--- src/rtl/alu_ctrl_pkg.sv ---
// rtl/alu_ctrl_pkg.sv - shared ALU control codes, ALU_op classes, opcodes and sequencer states
package alu_ctrl_pkg;

   localparam logic [2:0] CTRL_PASS_B = 3'b000;
   localparam logic [2:0] CTRL_ADD    = 3'b010;
   localparam logic [2:0] CTRL_SUB    = 3'b011;
   localparam logic [2:0] CTRL_AND    = 3'b100;
   localparam logic [2:0] CTRL_ORR    = 3'b101;
   localparam logic [2:0] CTRL_EOR    = 3'b110;
   localparam logic [2:0] CTRL_MUL    = 3'b111;

   localparam logic [1:0] ALUOP_PASS   = 2'b00;
   localparam logic [1:0] ALUOP_ADD    = 2'b01;
   localparam logic [1:0] ALUOP_SUB    = 2'b10;
   localparam logic [1:0] ALUOP_DECODE = 2'b11;

   localparam logic [10:0] OPC_ADD = 11'b10001011000;
   localparam logic [10:0] OPC_SUB = 11'b11001011000;
   localparam logic [10:0] OPC_AND = 11'b10001010000;
   localparam logic [10:0] OPC_ORR = 11'b10101010000;
   localparam logic [10:0] OPC_EOR = 11'b11001010000;
   localparam logic [10:0] OPC_MUL = 11'b10011011000;

   typedef enum logic [1:0] {
      ST_IDLE,
      ST_HOLD,
      ST_MUL
   } state_t;

endpackage

--- src/rtl/alu_ctrl_decode.sv ---
// rtl/alu_ctrl_decode.sv - combinational ALU_op/opcode decode; MUL recognised only with ALU_CTRL_SEQ_MUL_EN
module alu_ctrl_decode
   import alu_ctrl_pkg::*;
#(
   parameter int CTRL_W = 3,
   parameter int OPC_W  = 11
) (
   input  logic [1:0]        ALU_op,
   input  logic [OPC_W-1:0]  instruction,
   output logic [CTRL_W-1:0] ctrl,
   output logic              is_mul,
   output logic              illegal
);

   logic [2:0] code;

   always_comb begin
      code    = CTRL_PASS_B;
      is_mul  = 1'b0;
      illegal = 1'b0;
      case (ALU_op)
         ALUOP_PASS: code = CTRL_PASS_B;
         ALUOP_ADD:  code = CTRL_ADD;
         ALUOP_SUB:  code = CTRL_SUB;
         default: begin
            if (instruction == OPC_W'(OPC_ADD))      code = CTRL_ADD;
            else if (instruction == OPC_W'(OPC_SUB)) code = CTRL_SUB;
            else if (instruction == OPC_W'(OPC_AND)) code = CTRL_AND;
            else if (instruction == OPC_W'(OPC_ORR)) code = CTRL_ORR;
            else if (instruction == OPC_W'(OPC_EOR)) code = CTRL_EOR;
`ifdef ALU_CTRL_SEQ_MUL_EN
            else if (instruction == OPC_W'(OPC_MUL)) begin
               code   = CTRL_MUL;
               is_mul = 1'b1;
            end
`endif
            else illegal = 1'b1;
         end
      endcase
   end

   assign ctrl = CTRL_W'(code);

endmodule

--- src/rtl/alu_ctrl_seq.sv ---
// rtl/alu_ctrl_seq.sv - ALU control sequencer with output hold, flush and optional multi-cycle MUL
// (MUL path enabled by defining ALU_CTRL_SEQ_MUL_EN)
module alu_ctrl_seq
   import alu_ctrl_pkg::*;
#(
   parameter int CTRL_W     = 3,
   parameter int OPC_W      = 11,
   parameter int MUL_CYCLES = 4
) (
   input  logic              clk,
   input  logic              reset_n,
   input  logic              id_valid,
   output logic              id_ready,
   input  logic [1:0]        ALU_op,
   input  logic [OPC_W-1:0]  instruction,
   input  logic              flush,
   input  logic              ex_ready,
   output logic              ex_valid,
   output logic [CTRL_W-1:0] ex_ALU_ctrl,
   output logic              ex_is_mul,
   output logic              ex_illegal,
   output logic              busy
);

   if (CTRL_W < 3 || MUL_CYCLES < 1) begin : g_param_check
      $error("alu_ctrl_seq: CTRL_W must be >= 3 and MUL_CYCLES >= 1");
   end

   logic [CTRL_W-1:0] dec_ctrl;
   logic              dec_is_mul;
   logic              dec_illegal;
   logic              accept;
   state_t            state;

   alu_ctrl_decode #(
      .CTRL_W (CTRL_W),
      .OPC_W  (OPC_W)
   ) u_decode (
      .ALU_op      (ALU_op),
      .instruction (instruction),
      .ctrl        (dec_ctrl),
      .is_mul      (dec_is_mul),
      .illegal     (dec_illegal)
   );

   assign id_ready = (state == ST_IDLE) || ((state == ST_HOLD) && ex_ready);
   assign accept   = id_valid && id_ready;

`ifdef ALU_CTRL_SEQ_MUL_EN
   localparam int CNT_W = $clog2(MUL_CYCLES + 1);
   logic [CNT_W-1:0] cnt;
`else
   assign busy = 1'b0;
`endif

   always_ff @(posedge clk or negedge reset_n) begin
      if (!reset_n) begin
         state       <= ST_IDLE;
         ex_valid    <= 1'b0;
         ex_ALU_ctrl <= '0;
         ex_is_mul   <= 1'b0;
         ex_illegal  <= 1'b0;
`ifdef ALU_CTRL_SEQ_MUL_EN
         busy        <= 1'b0;
         cnt         <= '0;
`endif
      end else if (flush) begin
         // flush wins over a same-cycle accept: the incoming op is dropped
         state    <= ST_IDLE;
         ex_valid <= 1'b0;
`ifdef ALU_CTRL_SEQ_MUL_EN
         busy     <= 1'b0;
         cnt      <= '0;
`endif
      end else if (accept) begin
         ex_ALU_ctrl <= dec_ctrl;
         ex_is_mul   <= dec_is_mul;
         ex_illegal  <= dec_illegal;
`ifdef ALU_CTRL_SEQ_MUL_EN
         if (dec_is_mul && (MUL_CYCLES > 1)) begin
            state    <= ST_MUL;
            ex_valid <= 1'b0;
            busy     <= 1'b1;
            cnt      <= CNT_W'(MUL_CYCLES - 2);
         end else
`endif
         begin
            state    <= ST_HOLD;
            ex_valid <= 1'b1;
         end
      end else begin
         case (state)
            ST_HOLD: begin
               if (ex_ready) begin
                  state    <= ST_IDLE;
                  ex_valid <= 1'b0;
               end
            end
`ifdef ALU_CTRL_SEQ_MUL_EN
            ST_MUL: begin
               if (cnt == '0) begin
                  state    <= ST_HOLD;
                  ex_valid <= 1'b1;
                  busy     <= 1'b0;
               end else begin
                  cnt <= cnt - CNT_W'(1);
               end
            end
`endif
            default: ;
         endcase
      end
   end

endmodule

--- config.mk ---
export PLATFORM = ihp-sg13g2
export DESIGN_NAME = alu_ctrl_seq
export DESIGN_NICKNAME = d
export VERILOG_FILES = /design/src/rtl/alu_ctrl_pkg.sv /design/src/rtl/alu_ctrl_decode.sv /design/src/rtl/alu_ctrl_seq.sv
export SDC_FILE = /design/constraint.sdc
export NUM_CORES = 1
export LEC_CHECK = 0
export BUFFER_PORTS_ARGS = -buffer_cell sg13g2_buf_2
export CAP_MARGIN = 20
export CORE_AREA = 24 24 87 90
export CTS_BUF_LIST = sg13g2_buf_16
export CTS_CLUSTER_DIAMETER = 200
export CTS_CLUSTER_SIZE = 7
export DETAILED_ROUTE_END_ITERATION = 7
export DIE_AREA = 0 0 111 114
export HOLD_SLACK_MARGIN = 0.05
export SYNTH_ARGS = -nofsm -noshare
export SYNTH_HDL_FRONTEND = slang
export SYNTH_SLANG_ARGS = --single-unit
--- constraint.sdc ---
create_clock -name clk -period 0.85 [get_ports clk]
set_input_delay 0.17 -clock clk [delete_from_list [all_inputs] [get_ports clk]]
set_output_delay 0.17 -clock clk [all_outputs]
set_load 0.02 [all_outputs]
**After elaboration in Yosys (flattened, before gate mapping)**

Cells that the tools add are included.

- Bits in registers: 7
- Output and inout port bits: 8
- Logic and storage cells: 43

- Reduce and logical (&&, ||, !) cells: 10
- Equal/unequal tests: 8
- Bitwise gates (word level): 1
- Mux-type cells: 20

Operator list:

| kind | count |
|---|---|
| == test 11 bit, second input constant | 5 |
| two-way mux 3 bit | 5 |
| two-way mux 1 bit | 10 |
| one-hot mux 3 bit (3 select lines) | 1 |
| two-way mux 2 bit | 4 |
| nonzero test 3 bit | 2 |
| == test 2 x 1 -> 1 bit, second input constant | 2 |
| logical NOT 2 bit | 2 |
| AND reduction 2 bit | 2 |
| OR reduction 3 bit | 1 |
| == test 2 bit, second input constant | 1 |
| logical AND 1 bit | 2 |
| logical OR 1 bit | 1 |
| inverter 1 bit | 1 |

**Logic depth before layout (Yosys ltp)**

Gate-level depths: netlist (run 1).

- Depth in word-level cells: 7
- Depth in mapped cells: 4

**Hierarchy**

A second synthesis (run 1) with hierarchy kept.

- Cell total of the unflattened synthesis: 42
- Area total of the unflattened synthesis: 669.5 µm²

Modules (own cells, without submodules):

| module | area an instance (µm²) | instances | seq. area each (µm²) | cells each |
|---|---|---|---|---|
| alu_ctrl_seq | 460.9 | 1 | 293.9 | 19 |
| alu_ctrl_decode | 208.6 | 1 | 0.0 | 23 |

**Worst setup path after synthesis (run 1)**

No wires, ideal clock.

- Path kind: register to register
- Start: register state[0]
- End: register ex_ALU_ctrl[0]
- Arrival time: 0.738 ns
- Cell stages (with the launch flop): 5
- Path slack: -0.026 ns
- Clock period less this slack: 0.876 ns
- Data required time: 0.712 ns
- Path through: dfrbpq_1 -> nand2b_1 -> and2_1 -> and2_1 -> a221oi_1

- Cells in the longest elaborated chain, start to end: 5
- Elaborated cells on any way between the ends: 6
- Classes of those cells: eq/ne: 1; reduce/logical: 5

Ends and longest elaborated chain:

| element | RTL line | source |
|---|---|---|
| from (decl) | alu_ctrl_seq.sv:33 | `state_t state;` |
| from (signal assigned) | alu_ctrl_seq.sv:58 | `state <= ST_IDLE;` |
| from (signal assigned) | alu_ctrl_seq.sv:69 | `state <= ST_IDLE;` |
| from (signal assigned) | alu_ctrl_seq.sv:88 | `state <= ST_HOLD;` |
| == test 2 x 1 -> 1 bit | alu_ctrl_seq.sv:46 | `assign id_ready = (state == ST_IDLE) \|\| ((state == ST_HOLD) && ex_ready);` |
| logical AND 1 bit | alu_ctrl_seq.sv:46 |  |
| logical OR 1 bit * | alu_ctrl_seq.sv:46 |  |
| named net id_ready | alu_ctrl_seq.sv:13 | `output logic id_ready,` |
| logical AND 1 bit * | alu_ctrl_seq.sv:47 | `assign accept = id_valid && id_ready;` |
| AND reduction 2 bit (no source line) * | -- |  |
| to (signal assigned) | alu_ctrl_seq.sv:76 | `ex_ALU_ctrl <= dec_ctrl;` |
| to (decl) | alu_ctrl_seq.sv:19 | `output logic [CTRL_W-1:0] ex_ALU_ctrl,` |

The timed path passes the listed nets; every way through them passes the cells marked *.
A chain may end at the register's enable or synchronous reset.

**Worst setup path after layout (run 1)**

- Start: input instruction[0]
- End: register ex_ALU_ctrl[0]

- Cells in the longest elaborated chain, start to end: 6
- Elaborated cells on any way between the ends: 9
- Classes of those cells: eq/ne: 4; mux: 5

Ends and longest elaborated chain:

| element | RTL line | source |
|---|---|---|
| from (decl) | alu_ctrl_seq.sv:15 | `input logic [OPC_W-1:0] instruction,` |
| == test 11 bit | alu_ctrl_decode.sv:29 | `else if (instruction == OPC_W'(OPC_ORR)) code = CTRL_ORR;` |
| two-way mux 3 bit | alu_ctrl_decode.sv:29 |  |
| two-way mux 3 bit | alu_ctrl_decode.sv:28 | `else if (instruction == OPC_W'(OPC_AND)) code = CTRL_AND;` |
| two-way mux 3 bit | alu_ctrl_decode.sv:27 | `else if (instruction == OPC_W'(OPC_SUB)) code = CTRL_SUB;` |
| two-way mux 3 bit * | alu_ctrl_decode.sv:26 | `if (instruction == OPC_W'(OPC_ADD)) code = CTRL_ADD;` |
| one-hot mux 3 bit (3 select lines) * | alu_ctrl_decode.sv:21 | `case (ALU_op)` |

Every way passes the cells marked *; elsewhere a longest branch is shown, timed or not.

==> flow_metrics.env, run 1 <==
export IMPL_synth_most_common_cell="dfrbpq_1"
export IMPL_gpl_final_weighted_congestion=0.539
export IMPL_io_pins=26
export IMPL_cp_required_ns=0.83
export IMPL_dp_worst_setup_slack_ns=-0.0543
export IMPL_final_util=0.247
export IMPL_worst_path_max_delay_cell="nor4_2"
export IMPL_whs_endpoint="state[0]"
export IMPL_cts_root_buf="buf_16"
export IMPL_synth_warning_count=1
export IMPL_n_antenna_cell=0
export IMPL_num_vias=337
export IMPL_ys_ff_latch=5
export IMPL_regToRegSetupSlack_ns=0.11
export IMPL_synth_top_flop_cell="dfrbpq_1"
export IMPL_cp_cell_sequence="buf_8 > nand2b_1 > nor4_2 > nand2b_1 > a221oi_1"
export IMPL_first_iter_violations=19
export IMPL_crit_path_end_kind="flip-flop"
export IMPL_status="complete, no violations"
export IMPL_synthCells=41
export IMPL_synth_top_area_frac=0.427
export IMPL_port_buffers=23
export IMPL_vdd_ir_drop_max_uv=7400
export IMPL_p_total_mw=1.09
export IMPL_finalCritPeriodShare=0.912
export IMPL_grt_pass1_wl_um=2540
export IMPL_yosysSeqAreaShare=0.427
export IMPL_fmax_ghz=1.29
export IMPL_drv_fanout=0
export IMPL_worstSetupStartpointType="primary input"
export IMPL_htree_levels=1
export IMPL_hold_violations=0
export IMPL_min_path_type="in2reg"
export IMPL_grt_overflow_total=0
export IMPL_synth_area_per_cell_um2=14.0
export IMPL_finalSetupViolCount=0
export IMPL_finish_instance_area_um2=940
export IMPL_cts_sinks=5
export IMPL_via_per_inst=4.96
export IMPL_crit_top_cell="nand2b_1"
export IMPL_post_dp_hpwl_um=1550
export IMPL_clk_latency_ns=0.12
export IMPL_tap_cells=0
export IMPL_fin_nets=87
export IMPL_placed_cell_area_um2=784
export IMPL_arrival_ns=0.75
export IMPL_ctsLongestPathBuffers=2
export IMPL_metal3_length_um=952
export IMPL_synthTopCellsByCount="dfrbpq_1 (5), a21oi_1 (4), nand2_1 (4), o21ai_1 (4)"
export IMPL_cap_violations=0
export IMPL_reg2regPathDepth=4
export IMPL_hold_worst_slack_ns=0.175
export IMPL_finalClockSkew_ns=0.000199
export IMPL_syn_area_um2=573
export IMPL_netlist_top_cells_area="dfrbpq_1 (43%), a21oi_1 (6.3%), o21ai_1 (6.3%), nand2_1 (5.1%), nand2b_1 (4.7%)"
export IMPL_dp_cells=64
export IMPL_dr_pass1_iters=4
export IMPL_p_leak_nw=182
export IMPL_slew_headroom=0.923
export IMPL_cts_tree="done"
export IMPL_grt_max_degree=6
export IMPL_grt_antenna_before_repair=0
export IMPL_synth_cell_types=19
export IMPL_period_minus_slack_ns=0.775
export IMPL_routed_wl_um=1740
export IMPL_rows=16
export IMPL_metal4_length_um=14
export IMPL_fin_setup_tns_ns=0
export IMPL_core_area_mm2=0.00380
export IMPL_wl_per_cell_um=25.6
export IMPL_dieArea_mm2=0.0127
export IMPL_min_delay_path_depth=2
export IMPL_start_util=0.151
export IMPL_final_cells=68
export IMPL_layout_setup_ws_ns=0.0750
export IMPL_rsz0062_at_grt="false"
export IMPL_r2r_start="state[0]"
export IMPL_hold_start="flush"
export IMPL_die_x_um=111
export IMPL_cts_inserted_buffers=3
export IMPL_rr_endpoint="ex_ALU_ctrl[0]"
export IMPL_syn2layout_area_growth_pct=63.9
export IMPL_crit_type="in2reg"
export IMPL_drive_gt1_frac=0.426
export IMPL_cts_hold_buffers_added=0
export IMPL_wl_metal2_um=772
export IMPL_power_density_mw_per_mm2=1160
export IMPL_clkSlewWorstSetupHoldPaths_ns=0.02
export IMPL_synth_area_leader_cell="dfrbpq_1"
export IMPL_antenna_left=0
export IMPL_grt_pass1_vias=396
export IMPL_crit_fanout=4
export IMPL_worst_pin_slew_ns=0.193
export IMPL_grtUsageTotal=0.0200
export IMPL_max_stage_delay_ns=0.22
export IMPL_die_y_um=114
export IMPL_drc=0
export IMPL_finalMaxSlewViolations=0
-- kinds of logic after synthesis --
logic type	after synthesis	share of synthesized area
other	1	0.0127
AOI/OAI and AO/OA	11	0.193
buffers and inverters	4	0.0443
and+or+nand+nor	20	0.323
DFF	5	0.427
-- critical path, delay by kind of cell --
| kind | cells | cell delay (ns) |
|---|---|---|
| AND/OR/NAND/NOR | 3 | 0.41 |
| buffers and inverters | 1 | 0.06 |
| AO/OA/AOI/OAI | 1 | 0.12 |
-- layout by cell type, fill, tap and decap left out --
master | Yosys | final
dfrbpq_2 | 0 | 1
and2_1 | 2 | 2
a22oi_1 | 1 | 1
tielo | 1 | 2
dfrbpq_1 | 5 | 4
nor2b_1 | 2 | 2
a21oi_1 | 4 | 4
nor4_2 | 1 | 1
nand2b_1 | 3 | 3
nand2_2 | 1 | 1
nand4_1 | 1 | 1
buf_16 | 0 | 3
buf_2 | 0 | 22
inv_1 | 2 | 3
nor2_1 | 3 | 3
nand3_1 | 1 | 1
nand2_1 | 4 | 4
a221oi_1 | 1 | 1
or2_1 | 2 | 2
o21ai_1 | 4 | 4
a21o_1 | 1 | 1
buf_1 | 2 | 1
buf_8 | 0 | 1
-- worst max path at each step --
stage,start,depth (start not counted),end
floorplan,state[0],4,ex_ALU_ctrl[0]
global placement,instruction[2],5,ex_ALU_ctrl[0]
detailed placement,instruction[2],5,ex_ALU_ctrl[0]
CTS,instruction[2],5,ex_ALU_ctrl[0]
global route,instruction[0],5,ex_ALU_ctrl[2]
finish,instruction[0],5,ex_ALU_ctrl[0]
-- power by group --
part | switching [mW] | internal (mW)
clock | 0.104 | 0.515
combinational | 0.0588 | 0.0556
sequential | 0.00646 | 0.348
-- cell type report --
type	instances	area, um2
Clock buffer	3	136
Clock inverter	1	5.44
Fill cell	279	2860
Inverter	2	10.9
Multi-Input combinational cell	31	296
Sequential cell	5	247
Tie cell	2	14.5
Timing Repair Buffer	24	230
-- timing repair --
action                                  4_1_cts  5_1_grt
endpoints found under the setup margin        0        2
setup buffers                                 0        0
resized for setup                             0        1
-- layer usage --
| metal | part of all wire | GRT usage |
|---|---|---|
| Metal5 | 0 | 0 |
| Metal2 | 0.44 | 0.0401 |
| Metal3 | 0.55 | 0.0395 |
| Metal4 | 0.0081 | 0 |
-- state kept, by name, indices dropped and copies added, names as in the netlist --
| register | cells |
|---|---|
| ex_ALU_ctrl | 3 |
| ex_illegal | 1 |
| state | 1 |
(Power assumes the default switching activity.)
==> run 2: changes to the inputs <==
--- a/config.mk
+++ b/config.mk
@@ -5,6 +5,7 @@
 export SDC_FILE = /design/constraint.sdc
 export NUM_CORES = 1
 export LEC_CHECK = 0
+export ABC_AREA = 1
 export BUFFER_PORTS_ARGS = -buffer_cell sg13g2_buf_2
 export CAP_MARGIN = 20
 export CORE_AREA = 24 24 87 90
@@ -14,6 +15,7 @@
 export DETAILED_ROUTE_END_ITERATION = 7
 export DIE_AREA = 0 0 111 114
 export HOLD_SLACK_MARGIN = 0.05
+export PLACE_DENSITY = 0.44
 export SYNTH_ARGS = -nofsm -noshare
 export SYNTH_HDL_FRONTEND = slang
 export SYNTH_SLANG_ARGS = --single-unit
==> constraint.sdc (replaced) <==
create_clock -name clk -period 0.85 [get_ports clk]
set_input_delay 0.17 -clock clk [delete_from_list [all_inputs] [get_ports clk]]
set_output_delay 0.17 -clock clk [all_outputs]
set_load 0.01 [all_outputs]
==> run 2 against run 1 <==
Flip-flop and latch count unchanged. Routed wire length increased by 0.46%. Via count increased by 4.7%. Cell count increased by 18%.
==> flow_metrics.env, run 2 <==
export IMPL_startpoint="state[0]"
export IMPL_fmax_ghz=1.33
export IMPL_final_cell_mix="buf_2 (23), nand2_1 (11), inv_1 (8), nand3_1 (5), dfrbpq_1 (5)"
export IMPL_regArea_um2=245
export IMPL_wl_per_cell_um=21.8
export IMPL_internal_power_uw=917
export IMPL_grt_max_degree=9
export IMPL_grtUsageTotal=0.0211
export IMPL_r2r_start="state[0]"
export IMPL_switching_share=0.157
export IMPL_rsz0062_at_grt="false"
export IMPL_finalCritPeriodShare=0.884
export IMPL_min_path_type="in2reg"
export IMPL_drive_gt1_frac=0.463
export IMPL_synth_top_flop_cell="dfrbpq_1"
export IMPL_dr_pass1_iters=4
export IMPL_tap_cells=0
export IMPL_ys_ff_latch=5
export IMPL_yosysSeqAreaShare=0.373
export IMPL_metal3_length_um=607
export IMPL_wl_metal2_um=1130
export IMPL_cts_hold_buffers_added=0
export IMPL_io_pins=26
export IMPL_grt_antenna_before_repair=0
export IMPL_period_minus_slack_ns=0.751
export IMPL_n_antenna_cell=0
export IMPL_drv_fanout=0
export IMPL_syn_area_um2=657
export IMPL_synth_area_per_cell_um2=12.2
export IMPL_final_util=0.264
export IMPL_cts_tree="done"
export IMPL_synth_cell_types=17
export IMPL_cp_required_ns=0.68
export IMPL_finalSetupViolCount=0
export IMPL_fin_setup_tns_ns=0
export IMPL_metal4_length_um=5
export IMPL_port_buffers=23
export IMPL_finalMaxSlewViolations=0
export IMPL_vdd_ir_drop_max_uv=2750
export IMPL_core_area_mm2=0.00380
export IMPL_cts_sinks=5
export IMPL_crit_type="reg2out"
export IMPL_finalClockSkew_ns=0.0000548
export IMPL_largest_register_ffs=3
export IMPL_die_y_um=114
export IMPL_ctsLongestPathBuffers=2
export IMPL_htree_levels=1
export IMPL_start_util=0.173
export IMPL_clkSlewWorstSetupHoldPaths_ns=0.02
export IMPL_rows=16
export IMPL_dieArea_mm2=0.0127
export IMPL_netlist_top_cells_area="dfrbpq_1 (37%), nand2_1 (12%), a21oi_1 (6.9%), nand3_1 (6.9%), inv_1 (5.8%)"
export IMPL_clk_latency_ns=0.12
export IMPL_biggestRegsByFlops="ex_ALU_ctrl: 3 flops, ex_illegal: 1 flops, state: 1 flops"
export IMPL_clock_power_share=0.577
export IMPL_post_dp_hpwl_um=1570
export IMPL_synthCells=54
export IMPL_gpl_final_weighted_congestion=0.491
export IMPL_status="complete, no violations"
export IMPL_via_per_inst=4.41
export IMPL_regMostFlops="ex_ALU_ctrl"
export IMPL_worst_pin_slew_ns=0.142
export IMPL_grt_overflow_total=0
export IMPL_arrival_ns=0.58
export IMPL_sequentialPowerShare=0.328
export IMPL_synth_top_area_frac=0.373
export IMPL_fin_nets=99
export IMPL_hold_start="flush"
export IMPL_cap_violations=0
export IMPL_final_common_cell="buf_2"
export IMPL_grt_pass1_vias=391
export IMPL_crit_fanout=2
export IMPL_synth_warning_count=1
export IMPL_cts_inserted_buffers=3
export IMPL_crit_path_end_kind="output pin"
export IMPL_drc=0
export IMPL_power_frac_comb=0.096
export IMPL_multiInputGateArea_um2=343
export IMPL_num_vias=353
export IMPL_nFillCells=267
export IMPL_cts_root_buf="buf_16"
export IMPL_syn2layout_area_growth_pct=53.0
export IMPL_p_leak_nw=181
export IMPL_synth_area_leader_cell="dfrbpq_1"
export IMPL_antenna_left=0
export IMPL_synth_most_common_cell="nand2_1"
export IMPL_die_x_um=111
export IMPL_synthTopCellsByCount="nand2_1 (11), inv_1 (7), a21oi_1 (5), dfrbpq_1 (5), nand3_1 (5)"
export IMPL_grt_pass1_wl_um=2680
export IMPL_worstSetupStartpointType="flip-flop"
export IMPL_slew_headroom=0.943
export IMPL_hold_violations=0
export IMPL_p_switching_uw=171
export IMPL_routed_wl_um=1750
export IMPL_first_iter_violations=15
export IMPL_power_density_mw_per_mm2=1080
-- run 2: changes by cell type in the layout (fill, tap and decap cells not counted), sizes merged, moves of 2 or more --
cell,change
or2,-2
inv,+7
nand3,+4
nor3,+3
nand2,+8
nor2,+4
o21ai,-4
-- run 2: final timing paths --
| check | slack, ns | end | cells past startpoint |
|---|---|---|---|
| worst max-delay path | 0.1 | id_ready | 3 |
| worst min-delay path | 0.18 | state[0] | 2 |
| worst max register to register | 0.14 | ex_illegal | 6 |
| worst min register to register | 0.29 | ex_illegal | 2 |
| max in group asynchronous | 0.56 | ex_ALU_ctrl[0] | 1 |
| min in group asynchronous | 0.27 | ex_illegal | 1 |
-- run 2: critical path, stage by stage (launching register included) --
cell	delay, ns
dfrbpq_1	0.17
nor2b_1	0.14
inv_1	0.06
buf_2	0.09
-- run 2: layout make-up --
type / count / area share
Clock buffer: 3 / 0.135
Clock inverter: 1 / 0.00542
Inverter: 9 / 0.0523
Multi-Input combinational cell: 37 / 0.341
Sequential cell: 5 / 0.244
Tie cell: 2 / 0.0144
Timing Repair Buffer: 23 / 0.208
-- run 2: power groups by stage --
stage | logic, mW | clock network (mW) | registers (mW)
after floorplan | 0.0417 | 0 | 0.363
after global placement | 0.105 | 0 | 0.358
after detailed placement | 0.106 | 0 | 0.358
after CTS | 0.106 | 0.636 | 0.357
after global routing | 0.119 | 0.652 | 0.360
final | 0.104 | 0.627 | 0.356
-- run 2: cell families (layout without fill, tap and decap cells) --
logic type | after synthesis | count (layout) | share of synthesized area
flops | 5 | 5 | 0.373
simple gates | 32 | 32 | 0.445
compound gates | 5 | 5 | 0.0691
buf+inv | 11 | 36 | 0.102
other cells | 1 | 2 | 0.0110
-- run 2: through the flow --
step	setup slack (ns)	power (mW)	hold slack (ns)	std cells	cell area [um2]
6_report	0.0990	1.09	0.180	80	1010
5_1_grt	0.0170	1.13	0.185	80	1010
4_1_cts	0.0805	1.10	0.178	80	1000
3_5_place_dp	0.0287	0.464	0.283	76	858
3_3_place_gp	0.0393	0.463	0.285	76	858
2_1_floorplan	0.154	0.404	0.223	55	664
-- run 2: repair_timing --
item | 4_1_cts | 5_1_grt
endpoints found under the setup margin | 0 | 1
gates resized for setup | 0 | 1
setup buffers | 0 | 0
-- run 2: metal layers --
metal | GRT usage | vias to the layer above | part of all wire
Metal5 | 0 | - | 0
Metal4 | 0 | 0 | 0.0029
Metal3 | 0.0293 | 4 | 0.35
Metal2 | 0.0594 | 131 | 0.65
Metal1 | - | 218 | -
